==> config.mk <==
export PLATFORM = asap7
export DESIGN_NAME = fft_frame_ctrl_flat
export DESIGN_NICKNAME = d
export VERILOG_FILES = /design/src/rtl/fft_pkg.sv /design/src/rtl/fft_frame_ctrl_if.sv /design/src/rtl/fft_frame_buf.sv /design/src/rtl/fft_frame_ctrl.sv /design/src/flat_wrapper.sv
export SDC_FILE = /design/constraint.sdc
export NUM_CORES = 2
export LEC_CHECK = 0
export BUFFER_PORTS_ARGS = -buffer_cell BUFx2_ASAP7_75t_R
export CAP_MARGIN = 25
export CORE_UTILIZATION = 40
export CORNER = WC
export CTS_BUF_LIST = BUFx8_ASAP7_75t_R
export DETAILED_ROUTE_END_ITERATION = 16
export RECOVER_POWER = 50
export SLEW_MARGIN = 15
export SYNTH_ARGS = -nofsm -noshare
export SYNTH_HDL_FRONTEND = slang
export SYNTH_SLANG_ARGS = --single-unit
==> constraint.sdc <==
# times in ps, capacitances in fF
create_clock -name clk -period 8960 [get_ports clk]
set_input_delay 896 -clock clk [delete_from_list [all_inputs] [get_ports clk]]
set_output_delay 896 -clock clk [all_outputs]
set_load 3 [all_outputs]
==> src/rtl/fft_pkg.sv <==
// ---------------------------------------------------------------------------
// fft_pkg
// Shared definitions for the FFT datapath and its frame controller.
//   FRACTION          : number of fractional bits in samples/bins (Q.8)
//   SAMPLE_W          : default sample width
//   sample_t          : signed sample/bin word of the default width
//   fft_ctrl_state_e  : frame controller phases
// ---------------------------------------------------------------------------
package fft_pkg;

    localparam int FRACTION = 8;
    localparam int SAMPLE_W = 16;

    typedef logic signed [SAMPLE_W-1:0] sample_t;

    typedef enum logic [1:0] {
        LOAD    = 2'd0,
        COMPUTE = 2'd1,
        UNLOAD  = 2'd2
    } fft_ctrl_state_e;

endpackage

==> src/rtl/fft_frame_ctrl_if.sv <==
// ---------------------------------------------------------------------------
// fft_frame_ctrl_if
// Sample-in and bin-out streams of the FFT frame controller.
//   in_valid/in_ready/in_real/in_im                 : sample stream into the controller
//   out_valid/out_ready/out_real/out_im/out_index/out_last : bin stream out of it
// Handshake: a word moves on a rising clk edge where valid && ready are both
// high. Once valid is raised the sender holds valid and data unchanged until
// that transfer happens; ready may change freely and never depends
// combinationally on valid.
// Modports:
//   slave  : the controller (consumes samples, produces bins)
//   master : the environment (produces samples, consumes bins)
// ---------------------------------------------------------------------------
interface fft_frame_ctrl_if #(
    parameter int W      = 16,
    parameter int STAGES = 4
);
    logic                in_valid;
    logic                in_ready;
    logic signed [W-1:0] in_real;
    logic signed [W-1:0] in_im;

    logic                out_valid;
    logic                out_ready;
    logic signed [W-1:0] out_real;
    logic signed [W-1:0] out_im;
    logic [STAGES-1:0]   out_index;
    logic                out_last;

    modport slave (
        input  in_valid, in_real, in_im, out_ready,
        output in_ready, out_valid, out_real, out_im, out_index, out_last
    );

    modport master (
        output in_valid, in_real, in_im, out_ready,
        input  in_ready, out_valid, out_real, out_im, out_index, out_last
    );
endinterface

==> src/rtl/fft_frame_buf.sv <==
// ---------------------------------------------------------------------------
// fft_frame_buf
// N-entry complex register array with full parallel read.
//   clk, rst            : clock, asynchronous active-high clear
//   wr_en/wr_idx/wr_*   : single-slot indexed write
//   load_all/ld_*       : overwrite every slot at once (wins over wr_en)
//   rd_real/rd_im       : all slots, always visible
// ---------------------------------------------------------------------------
module fft_frame_buf #(
    parameter int N      = 16,
    parameter int W      = 16,
    parameter int STAGES = $clog2(N)
) (
    input  logic                clk,
    input  logic                rst,
    input  logic                wr_en,
    input  logic [STAGES-1:0]   wr_idx,
    input  logic signed [W-1:0] wr_real,
    input  logic signed [W-1:0] wr_im,
    input  logic                load_all,
    input  logic signed [W-1:0] ld_real [0:N-1],
    input  logic signed [W-1:0] ld_im   [0:N-1],
    output logic signed [W-1:0] rd_real [0:N-1],
    output logic signed [W-1:0] rd_im   [0:N-1]
);

    always_ff @(posedge clk or posedge rst) begin
        if (rst) begin
            for (int i = 0; i < N; i++) begin
                rd_real[i] <= '0;
                rd_im[i]   <= '0;
            end
        end else if (load_all) begin
            for (int i = 0; i < N; i++) begin
                rd_real[i] <= ld_real[i];
                rd_im[i]   <= ld_im[i];
            end
        end else if (wr_en) begin
            rd_real[wr_idx] <= wr_real;
            rd_im[wr_idx]   <= wr_im;
        end
    end

endmodule

==> src/rtl/fft_frame_ctrl.sv <==
// ---------------------------------------------------------------------------
// fft_frame_ctrl
// Frame sequencer for an external N-point FFT core. Collects N samples,
// holds them on the core inputs for FFT_LAT cycles, captures the parallel
// result and streams the bins out in natural order.
// Ports:
//   clk, rst           : clock, asynchronous active-high reset
//   bus (slave)        : sample-in / bin-out valid/ready streams
//   busy               : high while computing or unloading
//   frames_done        : completed-frame counter, wraps at 16 bits
//   fft_x_real/_im     : input buffer, wired to the core inputs
//   fft_X_real/_im     : core outputs, captured into the output buffer
//   state_dbg          : current controller phase
// Build option: define FFT_FRAME_CTRL_SCALE_EN to normalise bins by 1/N
// (round half up) as they are captured.
// ---------------------------------------------------------------------------
module fft_frame_ctrl
    import fft_pkg::*;
#(
    parameter int N       = 16,
    parameter int W       = 16,
    parameter int STAGES  = $clog2(N),
    parameter int FFT_LAT = 2
) (
    input  logic                clk,
    input  logic                rst,
    fft_frame_ctrl_if.slave     bus,
    output logic                busy,
    output logic [15:0]         frames_done,
    output logic signed [W-1:0] fft_x_real [0:N-1],
    output logic signed [W-1:0] fft_x_im   [0:N-1],
    input  logic signed [W-1:0] fft_X_real [0:N-1],
    input  logic signed [W-1:0] fft_X_im   [0:N-1],
    output fft_ctrl_state_e     state_dbg
);

    localparam int LAT_W = (FFT_LAT > 0) ? $clog2(FFT_LAT + 1) : 1;
    localparam logic [STAGES-1:0] LAST_IDX = STAGES'(N - 1);

    fft_ctrl_state_e     state;
    logic [STAGES-1:0]   load_cnt;
    logic [STAGES-1:0]   out_cnt;
    logic [LAT_W-1:0]    lat_cnt;
    logic                in_ready_q;
    logic                out_valid_q;

    logic                in_accept;
    logic                out_xfer;
    logic                capture;

    logic signed [W-1:0] cap_real [0:N-1];
    logic signed [W-1:0] cap_im   [0:N-1];
    logic signed [W-1:0] obuf_real [0:N-1];
    logic signed [W-1:0] obuf_im   [0:N-1];

    // in_ready is only ever high in LOAD, so no extra state qualifier needed.
    assign in_accept = bus.in_valid && in_ready_q;
    assign out_xfer  = out_valid_q && bus.out_ready;
    assign capture   = (state == COMPUTE) && (lat_cnt == '0);

`ifdef FFT_FRAME_CTRL_SCALE_EN
    // (bin + N/2) >>> log2(N) in W+1 bits so the rounding offset cannot
    // overflow before the shift.
    function automatic logic signed [W-1:0] scale_bin(input logic signed [W-1:0] b);
        logic signed [W:0] ext;
        ext = {b[W-1], b} + (W+1)'(2 ** (STAGES - 1));
        return W'(ext >>> STAGES);
    endfunction
`endif

    always_comb begin
        for (int i = 0; i < N; i++) begin
`ifdef FFT_FRAME_CTRL_SCALE_EN
            cap_real[i] = scale_bin(fft_X_real[i]);
            cap_im[i]   = scale_bin(fft_X_im[i]);
`else
            cap_real[i] = fft_X_real[i];
            cap_im[i]   = fft_X_im[i];
`endif
        end
    end

    // Input buffer: filled one slot per accepted sample, never cleared
    // between frames, and read in parallel by the core.
    fft_frame_buf #(.N(N), .W(W), .STAGES(STAGES)) u_in_buf (
        .clk      (clk),
        .rst      (rst),
        .wr_en    (in_accept),
        .wr_idx   (load_cnt),
        .wr_real  (bus.in_real),
        .wr_im    (bus.in_im),
        .load_all (1'b0),
        .ld_real  (fft_X_real),
        .ld_im    (fft_X_im),
        .rd_real  (fft_x_real),
        .rd_im    (fft_x_im)
    );

    // Output buffer: loaded in one shot with the core result.
    fft_frame_buf #(.N(N), .W(W), .STAGES(STAGES)) u_out_buf (
        .clk      (clk),
        .rst      (rst),
        .wr_en    (1'b0),
        .wr_idx   ('0),
        .wr_real  ('0),
        .wr_im    ('0),
        .load_all (capture),
        .ld_real  (cap_real),
        .ld_im    (cap_im),
        .rd_real  (obuf_real),
        .rd_im    (obuf_im)
    );

    always_ff @(posedge clk or posedge rst) begin
        if (rst) begin
            state       <= LOAD;
            load_cnt    <= '0;
            out_cnt     <= '0;
            lat_cnt     <= '0;
            in_ready_q  <= 1'b0;
            out_valid_q <= 1'b0;
            busy        <= 1'b0;
            frames_done <= '0;
        end else begin
            case (state)
                LOAD: begin
                    in_ready_q <= 1'b1;
                    if (in_accept) begin
                        if (load_cnt == LAST_IDX) begin
                            load_cnt   <= '0;
                            lat_cnt    <= LAT_W'(FFT_LAT);
                            in_ready_q <= 1'b0;
                            busy       <= 1'b1;
                            state      <= COMPUTE;
                        end else begin
                            load_cnt <= load_cnt + STAGES'(1);
                        end
                    end
                end
                COMPUTE: begin
                    if (lat_cnt == '0) begin
                        out_cnt     <= '0;
                        out_valid_q <= 1'b1;
                        state       <= UNLOAD;
                    end else begin
                        lat_cnt <= lat_cnt - LAT_W'(1);
                    end
                end
                UNLOAD: begin
                    if (out_xfer) begin
                        if (out_cnt == LAST_IDX) begin
                            out_cnt     <= '0;
                            out_valid_q <= 1'b0;
                            busy        <= 1'b0;
                            in_ready_q  <= 1'b1;
                            frames_done <= frames_done + 16'd1;
                            state       <= LOAD;
                        end else begin
                            out_cnt <= out_cnt + STAGES'(1);
                        end
                    end
                end
                default: state <= LOAD;
            endcase
        end
    end

    // Bin outputs are a register-indexed mux of the output buffer; they move
    // only when out_cnt advances, so they stay put while the sink stalls.
    assign bus.in_ready  = in_ready_q;
    assign bus.out_valid = out_valid_q;
    assign bus.out_real  = obuf_real[out_cnt];
    assign bus.out_im    = obuf_im[out_cnt];
    assign bus.out_index = out_cnt;
    assign bus.out_last  = out_valid_q && (out_cnt == LAST_IDX);
    assign state_dbg     = state;

endmodule

==> src/flat_wrapper.sv <==
// flat-port wrapper written by rule: the top's interface ports become plain ports
module fft_frame_ctrl_flat import fft_pkg::*;
#(
    parameter int N       = 16,
    parameter int W       = 16,
    parameter int STAGES  = $clog2(N),
    parameter int FFT_LAT = 2
)
  (clk, rst, busy, frames_done, fft_x_real, fft_x_im, fft_X_real, fft_X_im, state_dbg, bus_in_valid, bus_in_real, bus_in_im, bus_out_ready, bus_in_ready, bus_out_valid, bus_out_real, bus_out_im, bus_out_index, bus_out_last);
  fft_frame_ctrl_if #(.W(W), .STAGES(STAGES)) bus_i ();
  input  logic clk;
  input  logic rst;
  output logic busy;
  output logic [15:0] frames_done;
  output logic signed [W-1:0] fft_x_real[0:N-1];
  output logic signed [W-1:0] fft_x_im[0:N-1];
  input  logic signed [W-1:0] fft_X_real[0:N-1];
  input  logic signed [W-1:0] fft_X_im[0:N-1];
  output fft_ctrl_state_e state_dbg;
  input wire logic [$bits(bus_i.in_valid)-1:0] bus_in_valid;
  input wire logic [$bits(bus_i.in_real)-1:0] bus_in_real;
  input wire logic [$bits(bus_i.in_im)-1:0] bus_in_im;
  input wire logic [$bits(bus_i.out_ready)-1:0] bus_out_ready;
  output wire logic [$bits(bus_i.in_ready)-1:0] bus_in_ready;
  output wire logic [$bits(bus_i.out_valid)-1:0] bus_out_valid;
  output wire logic [$bits(bus_i.out_real)-1:0] bus_out_real;
  output wire logic [$bits(bus_i.out_im)-1:0] bus_out_im;
  output wire logic [$bits(bus_i.out_index)-1:0] bus_out_index;
  output wire logic [$bits(bus_i.out_last)-1:0] bus_out_last;
  assign bus_i.in_valid = bus_in_valid;
  assign bus_i.in_real = bus_in_real;
  assign bus_i.in_im = bus_in_im;
  assign bus_i.out_ready = bus_out_ready;
  assign bus_in_ready = bus_i.in_ready;
  assign bus_out_valid = bus_i.out_valid;
  assign bus_out_real = bus_i.out_real;
  assign bus_out_im = bus_i.out_im;
  assign bus_out_index = bus_i.out_index;
  assign bus_out_last = bus_i.out_last;
  fft_frame_ctrl #(.N(N), .W(W), .STAGES(STAGES), .FFT_LAT(FFT_LAT)) u_core (.clk(clk), .rst(rst), .bus(bus_i), .busy(busy), .frames_done(frames_done), .fft_x_real(fft_x_real), .fft_x_im(fft_x_im), .fft_X_real(fft_X_real), .fft_X_im(fft_X_im), .state_dbg(state_dbg));
endmodule
==> asap7_excerpts/config.mk <==
# Excerpt of asap7/config.mk
# The design's config.mk overrides what is set with ?=.
export DONT_USE_CELLS          = *x1p*_ASAP7* *xp*_ASAP7*
export DONT_USE_CELLS          += SDF* ICG*
export PLACE_DENSITY ?= 0.60
export MIN_ROUTING_LAYER       ?= M2
export MIN_CLK_ROUTING_LAYER   ?= M4
export MAX_ROUTING_LAYER       ?= M7
==> asap7_excerpts/tech.lef <==
# Excerpt of asap7/lef/asap7_tech_1x_201209.lef
LAYER M2
  TYPE ROUTING ;
  DIRECTION HORIZONTAL ;
  WIDTH 0.018 ;
  PITCH 0.045 0.036 ;
END M2
LAYER M3
  TYPE ROUTING ;
  DIRECTION VERTICAL ;
  PITCH 0.036 ;
  WIDTH 0.018 ;
END M3
LAYER M4
  TYPE ROUTING ;
  DIRECTION HORIZONTAL ;
  PITCH 0.048 ;
  WIDTH 0.024 ;
END M4
LAYER M5
  TYPE ROUTING ;
  DIRECTION VERTICAL ;
  PITCH 0.048 ;
  WIDTH 0.024 ;
END M5
LAYER M6
  TYPE ROUTING ;
  DIRECTION HORIZONTAL ;
  PITCH 0.064 ;
  WIDTH 0.032 ;
END M6
LAYER M7
  TYPE ROUTING ;
  DIRECTION VERTICAL ;
  PITCH 0.064 ;
  WIDTH 0.032 ;
  TYPE ROUTING ;
  DIRECTION VERTICAL ;
END M7
# Excerpt of asap7/lef/asap7sc7p5t_28_R_1x_220121a.lef
SITE asap7sc7p5t
  CLASS CORE ;
  SIZE 0.054 BY 0.270 ;
END asap7sc7p5t
==> asap7_excerpts/setRC.tcl <==
# Excerpt of asap7/setRC.tcl
# Resistance in kohm and capacitance in fF, per um of wire. Final timing uses extracted values instead.
set_layer_rc -layer M2 -resistance 4.62311E-02 -capacitance 1.84542E-01
set_layer_rc -layer M3 -resistance 3.63251E-02 -capacitance 1.53955E-01
set_layer_rc -layer M4 -resistance 2.03083E-02 -capacitance 1.89434E-01
set_layer_rc -layer M5 -resistance 1.93005E-02 -capacitance 1.71593E-01
set_layer_rc -layer M6 -resistance 1.18619E-02 -capacitance 1.76146E-01
set_layer_rc -layer M7 -resistance 1.25311E-02 -capacitance 1.47030E-01
set_wire_rc -signal -resistance 3.23151E-02 -capacitance 1.73323E-01
set_wire_rc -clock -resistance 5.13971E-02 -capacitance 1.44549E-01
==> asap7_excerpts/cells.lib <==
/* Parts of the Liberty data used for synthesis and timing (excerpt, values as in the source).
   Cells: for some kinds of gate, the type with the most instances after synthesis. It also covers
   part of the worst setup path after synthesis. Some of that path's arcs have their delay table,
   with only the index points near the path's slews and loads. Of an arc's conditions, only those
   that set its delay on the path are kept. Units and nominal conditions, the same in each file, are
   given once. Other cells, attributes and tables are omitted. */
/* asap7/lib/NLDM/asap7sc7p5t_AO_RVT_SS_nldm_211120.lib.gz */
library (asap7sc7p5t_AO_RVT_SS_nldm_211120) {
  delay_model : table_lookup;
  capacitive_load_unit (1,ff);
  leakage_power_unit : "1pW";
  time_unit : "1ps";
  voltage_unit : "1V";
  nom_temperature : 100;
  nom_voltage : 0.63;
  operating_conditions (PVT_0P63V_100C) {
    process : 1;
    temperature : 100;
    voltage : 0.63;
  }
  lu_table_template (delay_template_7x7_x1) {
    variable_1 : input_net_transition;
    variable_2 : total_output_net_capacitance;
  }
  cell (AOI211x1_ASAP7_75t_R) {
    area : 0.17496;
    pin (Y) {
      direction : output;
      function : "(!A1 * !B * !C) + (!A2 * !B * !C)";
      max_capacitance : 46.08;
      timing () {
        related_pin : "A1";
        timing_sense : negative_unate;
        timing_type : combinational;
        cell_fall (delay_template_7x7_x1) {
          index_1 ("40, 80");
          index_2 ("0.72, 1.44");
          values ( \
            "29.0513, 35.7462", \
            "37.3267, 45.2822" \
          );
        }
      }
    }
    pin (A1) {
      direction : input;
      capacitance : 0.760731;
      rise_capacitance : 0.758134;
      fall_capacitance : 0.760731;
    }
    pin (A2) {
      direction : input;
      capacitance : 0.842862;
      rise_capacitance : 0.833361;
      fall_capacitance : 0.842862;
    }
    pin (B) {
      direction : input;
      capacitance : 0.820116;
      rise_capacitance : 0.811382;
      fall_capacitance : 0.820116;
    }
    pin (C) {
      direction : input;
      capacitance : 0.904409;
      rise_capacitance : 0.904409;
      fall_capacitance : 0.901558;
    }
  }
  cell (AOI221x1_ASAP7_75t_R) {
    area : 0.20412;
    pin (Y) {
      direction : output;
      function : "(!A1 * !B1 * !C) + (!A1 * !B2 * !C) + (!A2 * !B1 * !C) + (!A2 * !B2 * !C)";
      max_capacitance : 46.08;
      timing () {
        related_pin : "C";
        timing_sense : negative_unate;
        timing_type : combinational;
        when : "(A1 * !A2 * B1 * !B2)";
        cell_rise (delay_template_7x7_x1) {
          index_1 ("20, 40");
          index_2 ("2.88, 5.76");
          values ( \
            "43.225, 70.7324", \
            "49.0059, 76.4675" \
          );
        }
      }
    }
    pin (A1) {
      direction : input;
      capacitance : 0.820883;
      rise_capacitance : 0.808829;
      fall_capacitance : 0.820883;
    }
    pin (A2) {
      direction : input;
      capacitance : 0.775728;
      rise_capacitance : 0.771825;
      fall_capacitance : 0.775728;
    }
    pin (B1) {
      direction : input;
      capacitance : 0.822134;
      rise_capacitance : 0.813827;
      fall_capacitance : 0.822134;
    }
    pin (B2) {
      direction : input;
      capacitance : 0.782233;
      rise_capacitance : 0.77932;
      fall_capacitance : 0.782233;
    }
    pin (C) {
      direction : input;
      capacitance : 0.816621;
      rise_capacitance : 0.816621;
      fall_capacitance : 0.814927;
    }
  }
}
/* asap7/lib/NLDM/asap7sc7p5t_INVBUF_RVT_SS_nldm_220122.lib.gz */
library (asap7sc7p5t_INVBUF_RVT_SS_nldm_211120) {
  lu_table_template (delay_template_7x7_x1) {
    variable_1 : input_net_transition;
    variable_2 : total_output_net_capacitance;
  }
  cell (BUFx2_ASAP7_75t_R) {
    area : 0.0729;
    pin (Y) {
      direction : output;
      function : "A";
      max_capacitance : 92.16;
      timing () {
        related_pin : "A";
        timing_sense : positive_unate;
        timing_type : combinational;
        cell_rise (delay_template_7x7_x1) {
          index_1 ("10, 20, 40, 80, 160");
          index_2 ("1.44, 2.88, 5.76, 11.52");
          values ( \
            "26.3042, 31.6256, 41.1868, 59.9505", \
            "29.897, 35.1704, 44.8399, 63.53", \
            "36.702, 41.9959, 51.6744, 70.2806", \
            "46.8935, 52.3365, 62.1418, 80.8792", \
            "60.9308, 66.7068, 76.5867, 95.437" \
          );
        }
      }
    }
    pin (A) {
      direction : input;
      capacitance : 0.5065;
      rise_capacitance : 0.5065;
      fall_capacitance : 0.506375;
    }
  }
  cell (BUFx3_ASAP7_75t_R) {
    area : 0.08748;
    pin (Y) {
      direction : output;
      function : "A";
      max_capacitance : 92.16;
      timing () {
        related_pin : "A";
        timing_sense : positive_unate;
        timing_type : combinational;
        cell_rise (delay_template_7x7_x1) {
          index_1 ("10, 20, 40, 80, 160");
          index_2 ("1.44, 2.88, 5.76, 11.52");
          values ( \
            "23.3848, 27.1437, 33.8478, 46.5008", \
            "27.1431, 30.8771, 37.5719, 50.2205", \
            "33.8486, 37.6256, 44.2903, 56.9299", \
            "43.5504, 47.4832, 54.324, 67.0602", \
            "57.0291, 61.3566, 68.4197, 81.1013" \
          );
        }
      }
    }
    pin (A) {
      direction : input;
      capacitance : 0.587707;
      rise_capacitance : 0.587656;
      fall_capacitance : 0.587707;
    }
  }
  cell (INVx1_ASAP7_75t_R) {
    area : 0.04374;
    leakage_power () {
      value : 707.158;
    }
    pin (Y) {
      direction : output;
      function : "!A";
      max_capacitance : 46.08;
    }
    pin (A) {
      direction : input;
      capacitance : 0.578766;
      rise_capacitance : 0.578766;
      fall_capacitance : 0.578112;
    }
  }
}
/* asap7/lib/NLDM/asap7sc7p5t_OA_RVT_SS_nldm_211120.lib.gz */
library (asap7sc7p5t_OA_RVT_SS_nldm_211120) {
  cell (OA21x2_ASAP7_75t_R) {
    area : 0.10206;
    leakage_power () {
      value : 2495.68;
    }
    pin (Y) {
      direction : output;
      function : "(A1 * B) + (A2 * B)";
      max_capacitance : 92.16;
    }
    pin (A1) {
      direction : input;
      capacitance : 0.513005;
      rise_capacitance : 0.508331;
      fall_capacitance : 0.513005;
    }
    pin (A2) {
      direction : input;
      capacitance : 0.542924;
      rise_capacitance : 0.542924;
      fall_capacitance : 0.542145;
    }
    pin (B) {
      direction : input;
      capacitance : 0.531608;
      rise_capacitance : 0.531608;
      fall_capacitance : 0.525547;
    }
  }
}
/* asap7/lib/NLDM/asap7sc7p5t_SEQ_RVT_SS_nldm_220123.lib */
library (asap7sc7p5t_SEQ_RVT_SS_nldm_220123) {
  lu_table_template (delay_template_7x7) {
    variable_1 : input_net_transition;
    variable_2 : total_output_net_capacitance;
  }
  cell (DFFASRHQNx1_ASAP7_75t_R) {
    area : 0.37908;
    leakage_power () {
      value : 4004.39;
    }
    pin (QN) {
      direction : output;
      function : "IQN";
      max_capacitance : 46.08;
      timing () {
        related_pin : "CLK";
        timing_sense : non_unate;
        timing_type : rising_edge;
        cell_rise (delay_template_7x7) {
          index_1 ("5, 10");
          index_2 ("0.72, 1.44, 2.88");
          values ( \
            "75.4111, 83.5419, 97.0244", \
            "77.2531, 85.3986, 98.8772" \
          );
        }
      }
    }
    pin (CLK) {
      direction : input;
      capacitance : 0.433982;
      rise_capacitance : 0.433982;
      fall_capacitance : 0.433396;
    }
    pin (D) {
      direction : input;
      capacitance : 0.527811;
      rise_capacitance : 0.527811;
      fall_capacitance : 0.521693;
    }
    pin (RESETN) {
      direction : input;
      capacitance : 0.704025;
      rise_capacitance : 0.704025;
      fall_capacitance : 0.701066;
    }
    pin (SETN) {
      direction : input;
      capacitance : 1.02641;
      rise_capacitance : 1.02641;
      fall_capacitance : 1.0259;
    }
    ff (IQN,IQNN) {
      clear : "!SETN";
      clocked_on : "CLK";
      next_state : "!D";
      preset : "!RESETN";
    }
  }
}
/* asap7/lib/NLDM/asap7sc7p5t_SIMPLE_RVT_SS_nldm_211120.lib.gz */
library (asap7sc7p5t_SIMPLE_RVT_SS_nldm_211120) {
  cell (NAND2x1_ASAP7_75t_R) {
    area : 0.08748;
    leakage_power () {
      value : 1019.9;
    }
    pin (Y) {
      direction : output;
      function : "(!A) + (!B)";
      max_capacitance : 46.08;
    }
    pin (A) {
      direction : input;
      capacitance : 0.924899;
      rise_capacitance : 0.924899;
      fall_capacitance : 0.89242;
    }
    pin (B) {
      direction : input;
      capacitance : 0.924444;
      rise_capacitance : 0.924352;
      fall_capacitance : 0.924444;
    }
  }
}
======== Cells and area after synthesis, for the excerpt's cell types ========
cells by type
  library cell                   count  total area (um^2)
  DFFASRHQNx1                    1055   399.929
  OA21x2                         1027   104.816
  NAND2x1                        940    82.231
  INVx1                          706    30.880
  BUFx2                          355    25.880
  AOI221x1                       32     6.532
  AOI211x1                       32     5.599
  BUFx3                          28     2.449
  types not in the excerpt (22)  806    84.214
  all cells                      4981   742.530

======== Cell delays on the worst setup path before layout ========
OpenSTA, ideal clock, no wires.
launch
  path type ............................... register -> output
  launch clock arrival .................... 0.0 ps
arcs
  library cell  arc        edge in and out  slew at the input (ps)  fanout  load (fF)  arc delay (ps)  arrival at the output (ps)
  DFFASRHQNx1   CLK -> QN  rise -> rise     0.0                     1       0.59       72.1            72.1
  BUFx3         A -> Y     rise -> rise     27.8                    9       4.63       37.6            109.6
  BUFx2         A -> Y     rise -> rise     28.4                    10      5.03       45.3            154.9
  BUFx3         A -> Y     rise -> rise     41.4                    10      8.40       50.4            205.3
  BUFx2         A -> Y     rise -> rise     46.0                    10      5.86       53.6            258.9
  BUFx2         A -> Y     rise -> rise     47.3                    10      7.58       59.5            318.4
  AOI211x1      A1 -> Y    rise -> fall     59.4                    1       0.81       34.0            352.4
  AOI221x1      C -> Y     fall -> rise     38.8                    1       3.00       49.8            402.2
end of the path
  arrival time ............................ 402.2 ps
  required time ........................... 8064.0 ps
  path slack .............................. 7661.8 ps

==> impl_metrics.toml <==
[floorplanning]
rows = 159
start_util_pct = 40.2
die-area_sq_um = 2030
fp.dieW_um = 45.1
core_area_sq_um = 1850
pin_count = 1118
die_h_um = 45.1

[worst_setup_path]
cpMostUsedCell = "BUFx2"
required_ps = 9135
critical_path_class = "in -> async"
cp.arrival_ps = 2194
start_kind = "primary input"
slowest_stage = "BUFx2"
path_cells = "BUFx2, INVx1, BUFx2, BUFx2, BUFx5, BUFx5"
crit_path_end_kind = "asynchronous set/reset pin"
cp-startpoint = "rst"
r2r_start = "u_core.state_dbg[1]$_DFFE_PP0P_"
timing.rr.end = "u_core.u_out_buf.rd_real[229]$_DFFE_PP0P_"
critPathMaxStageDelay_ps = 300
path_max_fanout = 76
crit_end = "u_core.u_in_buf.rd_real[75]$_DFFE_PP0P_"
r2r_slack_ps = 7410
worstRegToRegCells = 6

[yosys]
yosysUniqueCellTypes = 30
ys_seq_area_share_pct = 53.9
ys.flop_type = "DFFASRHQNx1"
yosys_warnings = 1
syn_area_sq_um = 743
yosys.area.top_type = "DFFASRHQNx1"
netlist_instances = 4981
synth_area_leaders = "DFFASRHQNx1, OA21x2, NAND2x1"
postSynthAreaPerCell_sq_um = 0.149
synth_seq_cells = 1055
synthArstFlopShare_pct = 100
synth.top_cell.area_share_pct = 53.9

[final_layout]
syn2layout_area_growth_pct = 20.6
final_common_cell = "BUFx2"
layout_common_cells = "BUFx2, DFFASRHQNx1, TIEHIx1, OA21x2, NAND2x1"
fin_area_sq_um = 895
antenna_cells = 0
drive_gt1_share_pct = 38.6
final_nets = 7539

[route]
wl_per_cell_um = 3.18
drc = 0
route.vias.total = 56465
antenna_left = 0
drtIter0Drc = 1397
viasPerCell = 7.54
wirelength_mm = 23.8
firstDrtPassIters = 5

[timing]
slew_viol_final = 1884
finalCritPeriodShare_pct = 22.5
fin_skew_ps = 9.99
max_freq_ghz = 0.495
fin_ws_ps = 6942
tns_ps = 0
relSlewSlack_pct = -111
post-route-min-period_ps = 2018
whs_ps = 90.9
hold_viol = 0
tightest_slew_ps = 676
finalSetupViolCount = 0
rsz0062_at_grt = "no"

[clock_tree]
tritoncts = "built"
post_cts_resized = 0
cts_hold_repair.buffers = 0
post-cts-setup-buffers = 0
clk_path_buf_depth = 3
clk_pin_slew_worst_paths_ps = 22
htree_levels = 4
clock_latency_ps = 154
cts.sinks = 1055
cts-root-buf = "BUFx8"
cts_buffers = 138

[placement]
place_congestion = 0.605
portBuffers = 1117
placed_cell_area_sq_um = 861
place_ws_ps = 7312
hpwl_mm = 17.5

[pwr]
ir_drop_uv = 292
power_density_nw_per_um2 = 720
power_mw = 0.645
p_leak_nw = 7740

[global_routing]
grt_pass1_wl_mm = 33.1
grt_max_degree = 91
grt-ovfl-total = 0
grt_pass1_vias = 48024
grt_usage_pct = 13.6

[status]
violations = "max-slew violations"
run_status = "finished, violations left"

[worst_hold_path]
min_path_type = "reg -> reg"

[job]
max-cap-violations = 0
[area by class of cell]
class	count	area (sq um)
tap	398	11.6
fill	9638	952
clock inverter	62	3.12
multi-input combinational	2831	283
timing repair buffer	1202	89.8
clock buffer	177	31.0
sequential	1055	400
tie	1055	46.1
inverter	708	31.1
[synth_stat cells, drive strengths merged (34+ instances only)]
cell / instances
AND2: 104
AO21: 132
AOI21: 34
BUF: 386
DFFASRHQN: 1055
INV: 708
NAND2: 940
NOR2: 41
OA21: 1027
OA211: 160
OAI21: 37
OR3: 203
[how the worst min path moves through the flow]
stage / from / slack [ps] / to / cells past startpoint
after detailed placement: u_core.busy$_DFFE_PP0P_ / 97 / u_core.busy$_DFFE_PP0P_ / 1
after global routing: u_core.busy$_DFFE_PP0P_ / 103 / u_core.busy$_DFFE_PP0P_ / 1
after floorplan: u_core.busy$_DFFE_PP0P_ / 81 / u_core.busy$_DFFE_PP0P_ / 1
after CTS: u_core.busy$_DFFE_PP0P_ / 97 / u_core.busy$_DFFE_PP0P_ / 1
final: u_core.busy$_DFFE_PP0P_ / 91 / u_core.busy$_DFFE_PP0P_ / 1
after global placement: u_core.busy$_DFFE_PP0P_ / 95 / u_core.busy$_DFFE_PP0P_ / 1
[report_power, final]
| part | switching (mW) | internal [mW] |
|---|---|---|
| Sequential | 0.0371 | 0.197 |
| Clock | 0.0404 | 0.0532 |
| Combinational | 0.157 | 0.152 |
| Total | 0.235 | 0.402 |
[flip-flops by register name, summed over array words and instances, names as in the netlist]
name	cells
u_core.bus.in_ready	1
u_core.u_in_buf.rd_real	256
u_core.load_cnt	4
u_core.u_in_buf.rd_im	256
u_core.state_dbg	2
u_core.bus.out_valid	1
u_core.busy	1
u_core.bus.out_index	4
u_core.lat_cnt	2
u_core.u_out_buf.rd_real	256
u_core.u_out_buf.rd_im	256
u_core.frames_done	16
[per-layer routing]
layer,routed length [um],global-route usage (%),vias to the layer above
M6,0,0,2
M2,8440,31.2,32144
M4,3240,6.08,919
M3,10900,25.6,4409
M7,0,0,-
M5,1200,4.41,4
M1,-,-,18987
[stage by stage]
step / utilization, % / cells
3_3_place_gp: 46.6 / 7239
6_report: 48.5 / 7488
3_5_place_dp: 46.6 / 7241
5_1_grt: 48.5 / 7488
2_1_floorplan: - / 6035
4_1_cts: 48.4 / 7480
[critical path, delay by kind of cell]
| kind | cells | cell delay (ps) |
|---|---|---|
| buf+inv | 6 | 1196 |
[logic make-up (layout without fill, tap and decap cells)]
kind of cell / Yosys count / count (layout) / share of synthesized area [%]
buf+inv: 1094 / 2149 / 8.06
simple gates: 1325 / 1325 / 15.7
xor+xnor: 17 / 17 / 0.387
other cells: 1 / 1055 / 0.00589
compound gates: 1489 / 1489 / 22.0
flops: 1055 / 1055 / 53.9
Note: power is estimated with default switching activity, not from simulation.
